`config.mk`:
```
export PLATFORM = ihp-sg13g2
export DESIGN_NAME = ktc16_uart_tx_flat
export DESIGN_NICKNAME = d
export VERILOG_FILES = /design/src/rtl/ktc16_uart_pkg.sv /design/src/rtl/ktc16_uart_tx_if.sv /design/src/rtl/ktc16_uart_tx_sync_fifo.sv /design/src/rtl/ktc16_uart_tx.sv /design/src/flat_wrapper.sv
export SDC_FILE = /design/constraint.sdc
export NUM_CORES = 1
export LEC_CHECK = 0
export BUFFER_PORTS_ARGS = -buffer_cell sg13g2_buf_2
export CAP_MARGIN = 40
export CORE_UTILIZATION = 31
export CTS_BUF_LIST = sg13g2_buf_4
export CTS_CLUSTER_SIZE = 4
export DETAILED_ROUTE_END_ITERATION = 6
export GPL_ROUTABILITY_DRIVEN = 0
export SETUP_SLACK_MARGIN = 0.15
export SYNTH_ARGS = -nofsm -noshare
export SYNTH_HDL_FRONTEND = slang
export SYNTH_SLANG_ARGS = --single-unit
export TNS_END_PERCENT = 5
```
`constraint.sdc`:
```
create_clock -name clk -period 1.75 [get_ports clk]
set_clock_uncertainty 0.2 [all_clocks]
set_input_delay 0.2625 -clock clk [delete_from_list [all_inputs] [get_ports clk]]
set_output_delay 0.2625 -clock clk [all_outputs]
set_load 0.03 [all_outputs]
```
`src/rtl/ktc16_uart_pkg.sv`:
```
// Shared types and constants for the ktc16 memory-mapped UART transmitter.
package ktc16_uart_pkg;

  typedef enum logic [1:0] {
    IDLE  = 2'd0,
    START = 2'd1,
    DATA  = 2'd2,
    STOP  = 2'd3
  } uart_state_t;

  localparam int unsigned ST_BUSY = 0;
  localparam int unsigned ST_FULL = 1;
  localparam int unsigned ST_OVF  = 2;

endpackage

```
`src/rtl/ktc16_uart_tx_if.sv`:
```
// Store-path snoop bus from the ktc16 core into the UART transmitter.
interface ktc16_uart_tx_if;
  logic        memwrite;
  logic [15:0] addr;
  logic [15:0] wd;

  modport master (output memwrite, output addr, output wd);
  modport slave  (input  memwrite, input  addr, input  wd);
endinterface

```
`src/rtl/ktc16_uart_tx_sync_fifo.sv`:
```
// Circular-buffer FIFO with show-ahead head output; pointers wrap naturally.
module sync_fifo #(
  parameter int unsigned WIDTH = 8,
  parameter int unsigned DEPTH = 4
) (
  input  logic             clk,
  input  logic             rst_n,
  input  logic             push,
  input  logic             pop,
  input  logic [WIDTH-1:0] din,
  output logic [WIDTH-1:0] dout,
  output logic             full,
  output logic             empty
);
  localparam int unsigned PTR_W = $clog2(DEPTH);
  localparam int unsigned CNT_W = PTR_W + 1;

  logic [WIDTH-1:0] mem_q [DEPTH];
  logic [WIDTH-1:0] mem_d [DEPTH];
  logic [PTR_W-1:0] wptr_q, wptr_d, rptr_q, rptr_d;
  logic [CNT_W-1:0] count_q, count_d;

  always_comb begin
    mem_d   = mem_q;
    wptr_d  = wptr_q;
    rptr_d  = rptr_q;
    count_d = count_q;
    if (push) begin
      mem_d[wptr_q] = din;
      wptr_d        = wptr_q + 1'b1;
    end
    if (pop) begin
      rptr_d = rptr_q + 1'b1;
    end
    // Simultaneous push and pop leaves the count unchanged
    if (push && !pop) begin
      count_d = count_q + 1'b1;
    end else if (pop && !push) begin
      count_d = count_q - 1'b1;
    end
  end

  always_ff @(posedge clk or negedge rst_n) begin
    if (!rst_n) begin
      for (int unsigned i = 0; i < DEPTH; i++) begin
        mem_q[i] <= '0;
      end
      wptr_q  <= '0;
      rptr_q  <= '0;
      count_q <= '0;
    end else begin
      mem_q   <= mem_d;
      wptr_q  <= wptr_d;
      rptr_q  <= rptr_d;
      count_q <= count_d;
    end
  end

  assign dout  = mem_q[rptr_q];
  assign full  = (count_q == CNT_W'(DEPTH));
  assign empty = (count_q == '0);
endmodule

```
`src/rtl/ktc16_uart_tx.sv`:
```
// Memory-mapped 8N1 UART transmitter snooping the ktc16 store path.
module ktc16_uart_tx
  import ktc16_uart_pkg::*;
#(
  parameter logic [15:0] DATA_ADDR    = 16'h0060,
  parameter logic [15:0] STAT_ADDR    = 16'h0062,
  parameter int unsigned CLKS_PER_BIT = 16,
  parameter int unsigned DEPTH        = 4
) (
  input  logic                  clk,
  input  logic                  reset,
  ktc16_uart_tx_if.slave        bus,
  output logic                  tx,
  output logic                  busy,
  output logic                  full,
  output logic                  overflow,
  output logic [15:0]           status
);
  localparam int unsigned CNT_W = (CLKS_PER_BIT > 2) ? $clog2(CLKS_PER_BIT) : 1;
  localparam logic [CNT_W-1:0] CNT_MAX = CNT_W'(CLKS_PER_BIT - 1);

  uart_state_t      state_q, state_d;
  logic [CNT_W-1:0] cnt_q, cnt_d;
  logic [7:0]       shift_q, shift_d;
  logic [2:0]       idx_q, idx_d;
  logic             tx_q, tx_d;
  logic             ovf_q, ovf_d;

  logic       push_req, clr_req, accept, pop, empty;
  logic [7:0] dout;
  logic       unused_wd;

  assign unused_wd = ^bus.wd[15:8];

  assign push_req = bus.memwrite && (bus.addr == DATA_ADDR);
  assign clr_req  = bus.memwrite && (bus.addr == STAT_ADDR);
  assign accept   = push_req && (!full || pop);

  sync_fifo #(
    .WIDTH (8),
    .DEPTH (DEPTH)
  ) u_fifo (
    .clk   (clk),
    .rst_n (reset),
    .push  (accept),
    .pop   (pop),
    .din   (bus.wd[7:0]),
    .dout  (dout),
    .full  (full),
    .empty (empty)
  );

  // A dropped push sets the flag even if a clear lands on the same edge
  always_comb begin
    ovf_d = ovf_q;
    if (push_req && !accept) begin
      ovf_d = 1'b1;
    end else if (clr_req) begin
      ovf_d = 1'b0;
    end
  end

  always_comb begin
    state_d = state_q;
    cnt_d   = cnt_q;
    shift_d = shift_q;
    idx_d   = idx_q;
    pop     = 1'b0;
    case (state_q)
      IDLE: begin
        cnt_d = '0;
        if (!empty) begin
          pop     = 1'b1;
          shift_d = dout;
          state_d = START;
        end
      end
      START: begin
        if (cnt_q == CNT_MAX) begin
          cnt_d   = '0;
          idx_d   = '0;
          state_d = DATA;
        end else begin
          cnt_d = cnt_q + 1'b1;
        end
      end
      DATA: begin
        if (cnt_q == CNT_MAX) begin
          cnt_d = '0;
          if (idx_q == 3'd7) begin
            state_d = STOP;
          end else begin
            shift_d = {1'b0, shift_q[7:1]};
            idx_d   = idx_q + 1'b1;
          end
        end else begin
          cnt_d = cnt_q + 1'b1;
        end
      end
      STOP: begin
        if (cnt_q == CNT_MAX) begin
          cnt_d = '0;
          if (!empty) begin
            pop     = 1'b1;
            shift_d = dout;
            state_d = START;
          end else begin
            state_d = IDLE;
          end
        end else begin
          cnt_d = cnt_q + 1'b1;
        end
      end
      default: state_d = IDLE;
    endcase
  end

  // Line level is derived from the next state so tx comes straight from a flop
  always_comb begin
    tx_d = 1'b1;
    case (state_d)
      START:   tx_d = 1'b0;
      DATA:    tx_d = shift_d[0];
      default: tx_d = 1'b1;
    endcase
  end

  always_ff @(posedge clk or negedge reset) begin
    if (!reset) begin
      state_q <= IDLE;
      cnt_q   <= '0;
      shift_q <= '0;
      idx_q   <= '0;
      tx_q    <= 1'b1;
      ovf_q   <= 1'b0;
    end else begin
      state_q <= state_d;
      cnt_q   <= cnt_d;
      shift_q <= shift_d;
      idx_q   <= idx_d;
      tx_q    <= tx_d;
      ovf_q   <= ovf_d;
    end
  end

  assign tx       = tx_q;
  assign busy     = !empty || (state_q != IDLE);
  assign overflow = ovf_q;

  always_comb begin
    status          = '0;
    status[ST_BUSY] = busy;
    status[ST_FULL] = full;
    status[ST_OVF]  = overflow;
  end
endmodule

```
`src/flat_wrapper.sv`:
```
// flat-port wrapper written by rule: the top's interface ports become plain ports
module ktc16_uart_tx_flat import ktc16_uart_pkg::*;
#(
  parameter logic [15:0] DATA_ADDR    = 16'h0060,
  parameter logic [15:0] STAT_ADDR    = 16'h0062,
  parameter int unsigned CLKS_PER_BIT = 16,
  parameter int unsigned DEPTH        = 4
)
  (clk, reset, tx, busy, full, overflow, status, bus_memwrite, bus_addr, bus_wd);
  ktc16_uart_tx_if bus_i ();
  input  logic clk;
  input  logic reset;
  output logic tx;
  output logic busy;
  output logic full;
  output logic overflow;
  output logic [15:0] status;
  input wire logic [$bits(bus_i.memwrite)-1:0] bus_memwrite;
  input wire logic [$bits(bus_i.addr)-1:0] bus_addr;
  input wire logic [$bits(bus_i.wd)-1:0] bus_wd;
  assign bus_i.memwrite = bus_memwrite;
  assign bus_i.addr = bus_addr;
  assign bus_i.wd = bus_wd;
  ktc16_uart_tx #(.DATA_ADDR(DATA_ADDR), .STAT_ADDR(STAT_ADDR), .CLKS_PER_BIT(CLKS_PER_BIT), .DEPTH(DEPTH)) u_core (.clk(clk), .reset(reset), .bus(bus_i), .tx(tx), .busy(busy), .full(full), .overflow(overflow), .status(status));
endmodule
```
==> reports/results.tsv, run 1 <==
stage	metric	value	unit
placement	Inst Count DP	293	
power_and_ir_drop	Logic pwr share	3.1	%
routing	DRC errors left	0	
setup_path	capturing point of the worst reg2reg path	u_core.u_fifo.mem_q[9]	
cells_and_area	share of cells above drive strength 1	18.5	%
run_status	failing checks	fanout limit	
yosys	largest family of logic cells by synthesized area	multiplexers	
sta	max-fanout violation count	1	
global_route	GR Overflow Total	0	
setup_path	path depth of the worst reg2reg path	7	
global_route	global-route wire length before repair	13.9	mm
cells_and_area	most frequent cells in the layout	58 x dfrbpq_1, 36 x buf_2, 35 x mux2_1	
setup_path	WP data arrival	1.45	ns
setup_path	worst path required time	1.71	ns
cells_and_area	ant diodes	0	
setup_path	CP max stage cell	dfrbpq_1	
cells_and_area	Final Net Count	361	
routing	antenna viol nets, final	0	
yosys	warnings from Yosys	1	
floorplan	Starting Density	31.4	%
hold_path	Hold Crit Depth	5	
yosys	simple-gate share of the synthesized area	12.0	%
sta	fmax	670	MHz
placement	I/O Buffers	33	
floorplan	Die Span Y	165	um
clock_network	CTS tree	done	
setup_path	WP buf/inv	2	
routing	Vias	2020	
setup_path	CP Depth	7	
cells_and_area	commonest non-fill, non-tap cell in the layout	dfrbpq_1	
global_route	initial antenna violation count	0	
power_and_ir_drop	Clock Power Share	27.1	%
cells_and_area	Synth-to-Final Area Change	15.9	%
power_and_ir_drop	Pwr Density	417	nW/um^2
setup_path	family with the most delay on the worst path	flip-flops	
run_status	outcome	finished with violations	
placement	hpwl dp	6.38	mm
cells_and_area	post-layout util	36.4	%
setup_path	CP startpoint kind	register	
sta	setup TNS	0	ns
floorplan	Die Wd	165	um
yosys	Compound-Gate Fraction of Synth Area	6.47	%
sta	Final setup viols	0	
power_and_ir_drop	switching part of the total	14.6	%
floorplan	core area	16700	um^2
setup_path	worst r2r src	u_core.state_q[1]	
power_and_ir_drop	Sequential Power Share	69.8	%
sta	Period Utilization, post-route	85.2	%
clock_network	worst skew pair latency	0.28	ns
power_and_ir_drop	Max VDD drop	0.00211	V
setup_path	Crit Path Max Fanout	8	
setup_path	crit end category	register	
hold_path	hold path start	bus_addr[5]	
floorplan	row count	34	
clock_network	CTS Buf Count	17	
yosys	flops & latches, synth	58	
clock_network	Max Root-Sink Buffers	2	
routing	vias per cell	6.12	
global_route	largest net degree at the start of global routing	17	
setup_path	CP peak stage delay	0.28	ns
routing	WL per Instance	26.1	um
yosys	synth unique cells	33	
power_and_ir_drop	net switching power	0.370	mW
hold_path	Hold Path Sink	u_core.overflow	
floorplan	tap cells	0	
clock_network	CTS Root Cell	buf_4	
setup_path	reg2reg setup slack	0.26	ns
sta	slew margin rel.	85.2	%
hold_path	Hold Path Class	in2reg	
setup_path	Setup CP Type	reg2reg	
yosys	Post-Syn Instances	250	
power_and_ir_drop	internal power	2.16	mW
floorplan	IO Pins	55	
sta	fin crit period	1.49	ns
cells_and_area	non-filler instance count after layout	330	
clock_network	# clock sinks	58	
clock_network	clk slew on worst S/H paths	0.04	ns
sta	RSZ-0062 raised after global routing	true	
global_route	GRT Overall Usage	4.63	%
yosys	XOR/XNOR Fraction of Synth Area	3.05	%
routing	router iterations before antenna repair	4	
floorplan	Die ar.	27200	um^2
sta	Final Hold Fails	0	
setup_path	cells along the critical path	nor2_2, buf_1, a21oi_2, nand2_2, nand4_1, buf_2, mux2_1	
power_and_ir_drop	leakage dissipation	691	nW
yosys	mux contribution to synthesized area	18.0	%
global_route	vias in the first global route	2131	
yosys	mapped cell area	5240	um^2
routing	First DRT Iteration DRCs	50	
run	Max Cap Viol	0	
sta	Max Slew Vio Count	0	
sta	WHS	0.0863	ns
sta	Least-Margin Pin Slew	0.372	ns
yosys	sequential fraction of the synthesis area	54.3	%
routing	Total Wirelength	8.61	mm
yosys	syn avg cell area	20.9	um^2
clock_network	H-tree levels	4	
-- Yosys cell counts (all sizes together) --
cell    instances  share of area [%]
dfrbpq         58                 54
mux2           35                 12
buf            29                5.1
nand2          22                3.1
a22oi          12                2.5
a21oi          10                1.8
inv            10                1.0
nor2           10                1.5
mux4            8                5.8
nand3           7                1.2
xnor2           6                1.7
nor4            5                1.5
o21ai           5               0.87
xor2            5                1.4
and4            4                1.1
a21o            3               0.73
and2            3               0.52
nand2b          3               0.52
nand4           3               0.62
nor3            3               0.52
or4             3               0.83
a221oi          2               0.55
and3            1               0.24
or2             1               0.17
or3             1               0.24
tielo           1               0.14
-- layout make-up --
class / instances / area [um^2]
clock buffers: 17 / 247
tie cells: 13 / 94.3
multi-input cells: 152 / 2080
inverters: 10 / 54.4
repair buffers: 74 / 726
clock inverters: 6 / 32.7
flip-flops and latches: 58 / 2840
fillers: 1047 / 10600
-- how the worst max path moves through the flow --
stage               slack [ns]               from                 endpoint
floorplan                 0.18       bus_addr[12]  u_core.u_fifo.mem_q[16]
global placement          0.09       bus_addr[12]  u_core.u_fifo.mem_q[12]
detailed placement        0.07       bus_addr[12]   u_core.u_fifo.mem_q[1]
CTS                       0.17  u_core.state_q[1]                status[0]
global route              0.14  u_core.state_q[1]  u_core.u_fifo.mem_q[11]
finish                    0.26  u_core.state_q[1]   u_core.u_fifo.mem_q[9]
-- kinds of logic (layout without fill, tap and decap cells) --
| family | Yosys count | after routing |
|---|---|---|
| AO/OA/AOI/OAI | 32 | 32 |
| XOR/XNOR | 11 | 11 |
| buffers and inverters | 39 | 107 |
| flip-flops | 58 | 58 |
| multiplexers | 43 | 43 |
| other | 1 | 13 |
| AND/OR/NAND/NOR | 66 | 66 |
-- sequential cells by signal (all words and copies together), names as in the netlist --
name / cells
u_core.cnt_q: 4
u_core.u_fifo.rptr_q: 2
u_core.tx: 1
u_core.idx_q: 3
u_core.u_fifo.wptr_q: 2
u_core.shift_q: 8
u_core.u_fifo.count_q: 3
u_core.u_fifo.mem_q: 32
u_core.state_q: 2
u_core.overflow: 1
-- metal layers --
layer	global-route usage (%)	vias to the layer above	wire, um
Metal1	-	1080	-
Metal2	11.8	911	4870
Metal3	7.18	29	3650
Metal4	0	0	96
Metal5	0	-	0
-- metrics by stage --
| step | total power, mW | worst slack [ns] | cell area, um^2 |
|---|---|---|---|
| detailed placement | 1.85 | 0.0748 | 5590 |
| global placement | 1.85 | 0.0945 | 5590 |
| floorplan | 1.82 | 0.181 | 5320 |
| global route | 2.63 | 0.145 | 6070 |
| finish | 2.53 | 0.258 | 6070 |
| CTS | 2.55 | 0.174 | 6030 |
-- worst reg2reg max path, stage by stage (launching register included) --
cell and delay [ns]:
dfrbpq_1 0.28, nor2_2 0.06, buf_1 0.10, a21oi_2 0.14
nand2_2 0.13, nand4_1 0.08, buf_2 0.17, mux2_1 0.20
-- power groups by stage --
stage	Combinational, mW	Clock (mW)	Sequential, mW
floorplan	0.0240	0	1.79
global placement	0.0623	0	1.79
detailed placement	0.0637	0	1.79
CTS	0.0778	0.701	1.77
global route	0.0849	0.776	1.77
finish	0.0781	0.686	1.77
-- repair_timing --
item / 4_1_cts / 5_1_grt
resized for setup: 0 / 1
hold endpoints to repair: 33 / 0
endpoints found under the setup margin: 0 / 2
hold buffers: 10 / 0
setup buffers: 0 / 4
Power figures use the tool's default switching activity.
==> run 2: changes to the inputs <==
--- a/config.mk
+++ b/config.mk
@@ -7,11 +7,14 @@
 export LEC_CHECK = 0
 export BUFFER_PORTS_ARGS = -buffer_cell sg13g2_buf_2
 export CAP_MARGIN = 40
+export CELL_PAD_IN_SITES_DETAIL_PLACEMENT = 1
+export CELL_PAD_IN_SITES_GLOBAL_PLACEMENT = 2
 export CORE_UTILIZATION = 31
 export CTS_BUF_LIST = sg13g2_buf_4
 export CTS_CLUSTER_SIZE = 4
 export DETAILED_ROUTE_END_ITERATION = 6
 export GPL_ROUTABILITY_DRIVEN = 0
+export PLACE_DENSITY_LB_ADDON = 0.1
 export SETUP_SLACK_MARGIN = 0.15
 export SYNTH_ARGS = -nofsm -noshare
 export SYNTH_HDL_FRONTEND = slang
==> run 2 against run 1 <==
  * The run still ends with fanout limit unresolved
  * Wire length grew 8.7%
  * Register-to-register slack is essentially flat
  * Total power grew 0.24%
  * Sequential share of layout area grew 0.17 points
  * Sequential power is essentially flat
  * Final cell count shrank 2.1%
  * Non-clock buffer count shrank 7
  * Clock power grew 0.9%
  * Clock-buffer cell count is the same
==> reports/results.tsv, run 2 (synthesis gave the netlist of run 1 again) <==
stage	metric	value	unit	change
sta	RSZ-0062 raised after global routing	true		unchanged
power_and_ir_drop	internal power	2.16	mW	about the same
setup_path	worst r2r src	u_core.cnt_q[0]		was u_core.state_q[1]
sta	Max Slew Vio Count	0		unchanged
setup_path	CP startpoint	bus_addr[1]		was u_core.state_q[1]
clock_network	worst skew pair latency	0.28	ns	about the same
floorplan	Die Span Y	165	um	unchanged
hold_path	Hold Path Sink	u_core.shift_q[2]		was u_core.overflow
clock_network	Post-CTS Setup Bufs	0		unchanged
routing	Total Wirelength	9.36	mm	was 8.61 mm
cells_and_area	max reg flops	32		unchanged
floorplan	Die Wd	165	um	unchanged
sta	setup TNS	0	ns	unchanged
floorplan	Starting Density	31.4	%	unchanged
sta	Period Utilization, post-route	85.3	%	was 85.2%
routing	antenna viol nets, final	0		unchanged
setup_path	worst path required time	1.70	ns	was 1.71 ns
clock_network	CTS Buf Count	17		unchanged
setup_path	capturing point of the worst reg2reg path	u_core.u_fifo.mem_q[4]		was u_core.u_fifo.mem_q[9]
setup_path	path depth of the worst reg2reg path	6		was 7
global_route	GR Overflow Total	0		unchanged
floorplan	tap cells	0		unchanged
sta	Final Hold Fails	0		unchanged
cells_and_area	ant diodes	0		unchanged
cells_and_area	share of cells above drive strength 1	19.5	%	was 18.5%
cells_and_area	commonest non-fill, non-tap cell in the layout	dfrbpq_1		unchanged
floorplan	core area	16700	um^2	unchanged
setup_path	WP data arrival	1.45	ns	about the same
clock_network	Max Root-Sink Buffers	2		unchanged
floorplan	row count	34		unchanged
setup_path	family with the most delay on the worst path	buffers and inverters		was flip-flops
floorplan	IO Pins	55		unchanged
cells_and_area	most flop-heavy register	u_core.u_fifo.mem_q		unchanged
sta	fin crit period	1.49	ns	about the same
setup_path	CP startpoint kind	input pin		was register
routing	Vias	1966		was 2020
sta	max-fanout violation count	1		unchanged
power_and_ir_drop	Clock Power Share	27.3	%	was 27.1%
global_route	global-route wire length before repair	15.2	mm	was 13.9 mm
clock_network	clk slew on worst S/H paths	0.04	ns	about the same
routing	vias per cell	6.09		was 6.12
sta	WHS	0.0908	ns	was 0.0863 ns
clock_network	CTS tree	done		unchanged
run_status	outcome	finished with violations		unchanged
power_and_ir_drop	Max VDD drop	0.00549	V	was 0.00211 V
cells_and_area	leading registers by flop count	u_core.u_fifo.mem_q (32), u_core.shift_q (8), u_core.cnt_q (4)		unchanged
routing	router iterations before antenna repair	4		unchanged
routing	First DRT Iteration DRCs	72		was 50
setup_path	WP buf/inv	3		was 2
clock_network	# clock sinks	58		unchanged
power_and_ir_drop	Logic pwr share	3.1	%	about the same
run	Max Cap Viol	0		unchanged
routing	routed wl Metal4	0	um	was 96 um
cells_and_area	Final Net Count	354		was 361
sta	slew margin rel.	84.7	%	was 85.2%
power_and_ir_drop	Sequential Power Share	69.7	%	was 69.8%
routing	Top Layer Used	Metal3		was Metal4
cells_and_area	most frequent cells in the layout	58 x dfrbpq_1, 35 x mux2_1, 35 x buf_2		was 58 x dfrbpq_1, 36 x buf_2, 35 x mux2_1
power_and_ir_drop	Pwr Density	420	nW/um^2	was 417 nW/um^2
hold_path	Hold Path Class	reg2reg		was in2reg
setup_path	cells along the critical path	dlygate4sd3_1, buf_2, nor4_2, buf_1, mux2_1, xor2_1		was nor2_2, buf_1, a21oi_2, nand2_2, nand4_1, buf_2, mux2_1
placement	I/O Buffers	33		unchanged
sta	fmax	670	MHz	about the same
clock_network	H-tree levels	4		unchanged
setup_path	crit end category	register		unchanged
global_route	GRT Overall Usage	5.07	%	was 4.63%
global_route	vias in the first global route	2268		was 2131
power_and_ir_drop	leakage dissipation	668	nW	was 691 nW
setup_path	Crit Path Max Fanout	7		was 8
hold_path	Hold Crit Depth	2		was 5
routing	DRC errors left	0		unchanged
hold_path	hold path start	u_core.shift_q[3]		was bus_addr[5]
routing	wl on Metal2	4.94	mm	was 4.87 mm
setup_path	reg2reg setup slack	0.26	ns	about the same
setup_path	CP peak stage delay	0.37	ns	was 0.28 ns
global_route	initial antenna violation count	0		unchanged
run_status	failing checks	fanout limit		unchanged
floorplan	Die ar.	27200	um^2	unchanged
placement	hpwl dp	6.82	mm	was 6.38 mm
cells_and_area	Fillers	1145		was 1047
routing	WL per Instance	29.0	um	was 26.1 um
setup_path	CP max stage cell	dlygate4sd3_1		was dfrbpq_1
sta	Final setup viols	0		unchanged
setup_path	Setup CP Type	in2reg		was reg2reg
clock_network	CTS Root Cell	buf_4		unchanged
power_and_ir_drop	net switching power	0.377	mW	was 0.370 mW
global_route	largest net degree at the start of global routing	17		unchanged
sta	Least-Margin Pin Slew	0.384	ns	was 0.372 ns
power_and_ir_drop	Total Power	2.54	mW	was 2.53 mW
routing	Metal3 routed WL	4.42	mm	was 3.65 mm
power_and_ir_drop	switching part of the total	14.8	%	was 14.6%
cells_and_area	Synth-to-Final Area Change	15.5	%	was 15.9%
## run 2: changes by cell type in the layout (fill, tap and decap cells not counted)
cell | previous run | this run
buf_1 | 26 | 17
buf_2 | 36 | 35
buf_4 | 17 | 19
buf_8 | 2 | 3
## run 2: worst max-delay path by stage
| stage | slack, ns | endpoint | cells past startpoint |
|---|---|---|---|
| floorplan | 0.18 | u_core.u_fifo.mem_q[16] | 7 |
| global placement | 0.08 | u_core.u_fifo.count_q[0] | 7 |
| detailed placement | 0.06 | u_core.u_fifo.mem_q[26] | 7 |
| CTS | 0.19 | u_core.u_fifo.mem_q[26] | 6 |
| global route | 0.12 | u_core.shift_q[4] | 6 |
| finish | 0.26 | u_core.u_fifo.count_q[0] | 6 |
## run 2: worst reg2reg max path: cells and delay by family, from the launching register on
kind	cells	stage delay, ns
muxes	1	0.16
buffers and inverters	1	0.11
AOI/OAI and AO/OA	1	0.14
DFF	1	0.24
and+or+nand+nor	3	0.53
## run 2: layout make-up
type / count / area (um^2) / share of cell area, %
Clock buffer: 17 / 247 / 4.08
Clock inverter: 6 / 32.7 / 0.540
Inverter: 10 / 54.4 / 0.900
Multi-Input combinational cell: 152 / 2080 / 34.3
Sequential cell: 58 / 2840 / 47.0
Tie cell: 13 / 94.3 / 1.56
Timing Repair Buffer: 67 / 704 / 11.6
## run 2: per-stage QoR
stage	setup WS (ns)	util [%]	instances	cell area, um^2
2_1_floorplan	0.181	-	262	5320
3_3_place_gp	0.0850	33.6	290	5590
3_5_place_dp	0.0569	33.6	290	5590
4_1_cts	0.194	36.3	323	6040
5_1_grt	0.115	36.3	323	6050
6_report	0.257	36.3	323	6050
## run 2: per-layer routing
metal | up-vias | GRT usage [%]
Metal1 | 1067 | -
Metal2 | 899 | 12.2
Metal3 | 0 | 8.48
Metal4 | 0 | 0
Metal5 | - | 0
## run 2: power by group through the flow
stage | logic (mW) | registers [mW] | clock network (mW)
final | 0.0781 | 1.77 | 0.692
after global routing | 0.0857 | 1.77 | 0.775
after CTS | 0.0784 | 1.77 | 0.723
after detailed placement | 0.0647 | 1.79 | 0
after global placement | 0.0639 | 1.79 | 0
after floorplan | 0.0240 | 1.79 | 0
## run 2: what timing repair did
| action | in CTS | in global routing |
|---|---|---|
| gates cloned | 0 | 0 |
| hold endpoints to repair | 34 | 0 |
| resized for setup | 1 | 2 |
| setup endpoints to repair | 2 | 27 |
| hold buffers | 10 | 0 |
==> run 3: changes to the inputs <==
--- a/config.mk
+++ b/config.mk
@@ -5,7 +5,6 @@
 export SDC_FILE = /design/constraint.sdc
 export NUM_CORES = 1
 export LEC_CHECK = 0
-export BUFFER_PORTS_ARGS = -buffer_cell sg13g2_buf_2
 export CAP_MARGIN = 40
 export CELL_PAD_IN_SITES_DETAIL_PLACEMENT = 1
 export CELL_PAD_IN_SITES_GLOBAL_PLACEMENT = 2
@@ -13,6 +12,7 @@
 export CTS_BUF_LIST = sg13g2_buf_4
 export CTS_CLUSTER_SIZE = 4
 export DETAILED_ROUTE_END_ITERATION = 6
+export DONT_BUFFER_PORTS = 1
 export GPL_ROUTABILITY_DRIVEN = 0
 export PLACE_DENSITY_LB_ADDON = 0.1
 export SETUP_SLACK_MARGIN = 0.15
==> run 3 against run 2 <==
  * Largest cell class unchanged
  * Critical endpoint is now u_core.u_fifo.mem_q[2]
  * The flow still finishes with violations (fanout limit)
  * Design area shrank 4.8%
  * Fmax shrank 1.0%
  * Clock-buffer cell count unchanged
  * Highest routed layer is now Metal4
  * Via count down 0.92%
==> reports/results.tsv, run 3 (synthesis gave the netlist of run 1 again) <==
stage	metric	value	unit	change
routing	DRC errors left	0		unchanged
cells_and_area	finished layout cell area	5760	um^2	was 6050 um^2
cells_and_area	leading registers by flop count	u_core.u_fifo.mem_q (32), u_core.shift_q (8), u_core.cnt_q (4)		unchanged
routing	First DRT Iteration DRCs	49		was 72
placement	I/O Buffers	0		was 33
cells_and_area	most flop-heavy register	u_core.u_fifo.mem_q		unchanged
run_status	outcome	finished with violations		unchanged
routing	antenna viol nets, final	0		unchanged
run	Max Cap Viol	0		unchanged
setup_path	cells along the critical path	dlygate4sd3_1, nor4_2, and4_1, buf_8, mux2_1		was dlygate4sd3_1, buf_2, nor4_2, buf_1, mux2_1, xor2_1
routing	Total Wirelength	9.50	mm	was 9.36 mm
routing	WL per Instance	32.8	um	was 29.0 um
cells_and_area	commonest non-fill, non-tap cell in the layout	dfrbpq_1		unchanged
sta	Final Hold Fails	0		unchanged
run_status	failing checks	fanout limit		unchanged
setup_path	CP startpoint kind	input pin		unchanged
clock_network	Max Root-Sink Buffers	2		unchanged
routing	router iterations before antenna repair	4		unchanged
cells_and_area	Final Net Count	321		was 354
setup_path	CP max stage cell	dlygate4sd3_1		unchanged
cells_and_area	ant diodes	0		unchanged
clock_network	CTS Root Cell	buf_4		unchanged
clock_network	CTS Buf Count	17		unchanged
floorplan	Starting Density	31.4	%	unchanged
hold_path	Hold Path Class	in2reg		was reg2reg
floorplan	tap cells	0		unchanged
cells_and_area	most frequent cells in the layout	58 x dfrbpq_1, 35 x mux2_1, 21 x nand2_1		was 58 x dfrbpq_1, 35 x mux2_1, 35 x buf_2
setup_path	crit end category	register		unchanged
global_route	global-route wire length before repair	14.9	mm	was 15.2 mm
floorplan	IO Pins	55		unchanged
sta	Period Utilization, post-route	86.2	%	was 85.3%
setup_path	reg2reg setup slack	0.27	ns	was 0.26 ns
cells_and_area	max reg flops	32		unchanged
setup_path	CP startpoint	bus_addr[1]		unchanged
sta	RSZ-0062 raised after global routing	true		unchanged
power_and_ir_drop	Pwr Density	440	nW/um^2	was 420 nW/um^2
setup_path	Setup CP Type	in2reg		unchanged
clock_network	CTS tree	done		unchanged
setup_path	path depth of the worst reg2reg path	4		was 6
global_route	GR Overflow Total	0		unchanged
floorplan	Die Wd	165	um	unchanged
sta	WHS	0.0166	ns	was 0.0908 ns
sta	fin crit period	1.51	ns	was 1.49 ns
placement	DP Worst Slack	0.0216	ns	was 0.0569 ns
clock_network	clk slew on worst S/H paths	0.04	ns	about the same
global_route	largest net degree at the start of global routing	59		was 17
setup_path	CP peak stage delay	0.38	ns	was 0.37 ns
global_route	vias in the first global route	2251		was 2268
routing	vias per cell	6.72		was 6.09
floorplan	core area	16700	um^2	unchanged
sta	Least-Margin Pin Slew	0.406	ns	was 0.384 ns
setup_path	WP data arrival	1.47	ns	was 1.45 ns
sta	slew margin rel.	83.8	%	was 84.7%
floorplan	Die ar.	27200	um^2	unchanged
setup_path	Crit Path Max Fanout	8		was 7
placement	hpwl dp	6.18	mm	was 6.82 mm
cells_and_area	area of the multi-input gates	2070	um^2	was 2080 um^2
global_route	GRT Overall Usage	5.09	%	was 5.07%
cells_and_area	Synth-to-Final Area Change	9.98	%	was 15.5%
power_and_ir_drop	leakage dissipation	686	nW	was 668 nW
cells_and_area	post-layout util	34.6	%	was 36.3%
sta	Final setup viols	0		unchanged
setup_path	worst path required time	1.71	ns	was 1.70 ns
routing	Vias	1948		was 1966
sta	Max Slew Vio Count	0		unchanged
cells_and_area	share of cells above drive strength 1	10.7	%	was 19.5%
power_and_ir_drop	Max VDD drop	0.00357	V	was 0.00549 V
sta	setup ws final	0.242	ns	was 0.257 ns
setup_path	crit path capture	u_core.u_fifo.mem_q[2]		was u_core.u_fifo.count_q[0]
power_and_ir_drop	Total Power	2.54	mW	about the same
setup_path	worst r2r src	u_core.cnt_q[0]		unchanged
setup_path	capturing point of the worst reg2reg path	u_core.u_fifo.rptr_q[0]		was u_core.u_fifo.mem_q[4]
cells_and_area	register area	2840	um^2	unchanged
sta	fmax	663	MHz	was 670 MHz
floorplan	Die Span Y	165	um	unchanged
cells_and_area	Fillers	1133		was 1145
clock_network	H-tree levels	4		unchanged
cells_and_area	non-filler instance count after layout	290		was 323
sta	max-fanout violation count	2		was 1
floorplan	row count	34		unchanged
clock_network	worst skew pair latency	0.28	ns	about the same
clock_network	# clock sinks	58		unchanged
sta	setup TNS	0	ns	unchanged
placement	Placed Area	5230	um^2	was 5590 um^2
placement	Inst Count DP	252		was 290
global_route	initial antenna violation count	0		unchanged
[run 3: cell type report]
class,instances,area share (%)
multi-input combinational,152,35.9
clock buffer,17,4.28
timing repair buffer,34,7.28
clock inverter,6,0.567
inverter,10,0.945
tie,13,1.64
sequential,58,49.3
[run 3: power breakdown]
group	total [mW]	internal (mW)	switching (mW)
Sequential	1.77	1.77	0.0000932
Clock	0.708	0.363	0.345
Combinational	0.0586	0.0167	0.0418
[run 3: critical path, delay by kind of cell]
kind                   cells  cell delay, ns
and+or+nand+nor            2            0.55
buffers and inverters      2            0.49
muxes                      1            0.16
[run 3: what timing repair did]
action | 4_1_cts | 5_1_grt
hold buffers | 9 | 1
setup endpoints to repair | 2 | 42
cloned | 0 | 0
pin swaps | 0 | 2
setup buffers | 0 | 5
resized for setup | 1 | 4
hold endpoints to repair | 93 | 58
[run 3: how the worst min path moves through the flow]
stage | start | end | slack [ns] | cells after the start
floorplan | u_core.shift_q[7] | u_core.shift_q[6] | 0.06 | 2
finish | bus_addr[5] | u_core.overflow | 0.02 | 4
CTS | reset | u_core.tx | -0.07 | 0
global placement | u_core.shift_q[4] | u_core.shift_q[3] | 0.08 | 2
global route | reset | u_core.idx_q[2] | 0.01 | 1
detailed placement | u_core.shift_q[4] | u_core.shift_q[3] | 0.08 | 2
[run 3: per-layer routing]
layer / track usage [%] / wire [um]
Metal2: 12.0 / 4890
Metal3: 8.71 / 4590
Metal5: 0 / 0
Metal4: 0 / 22
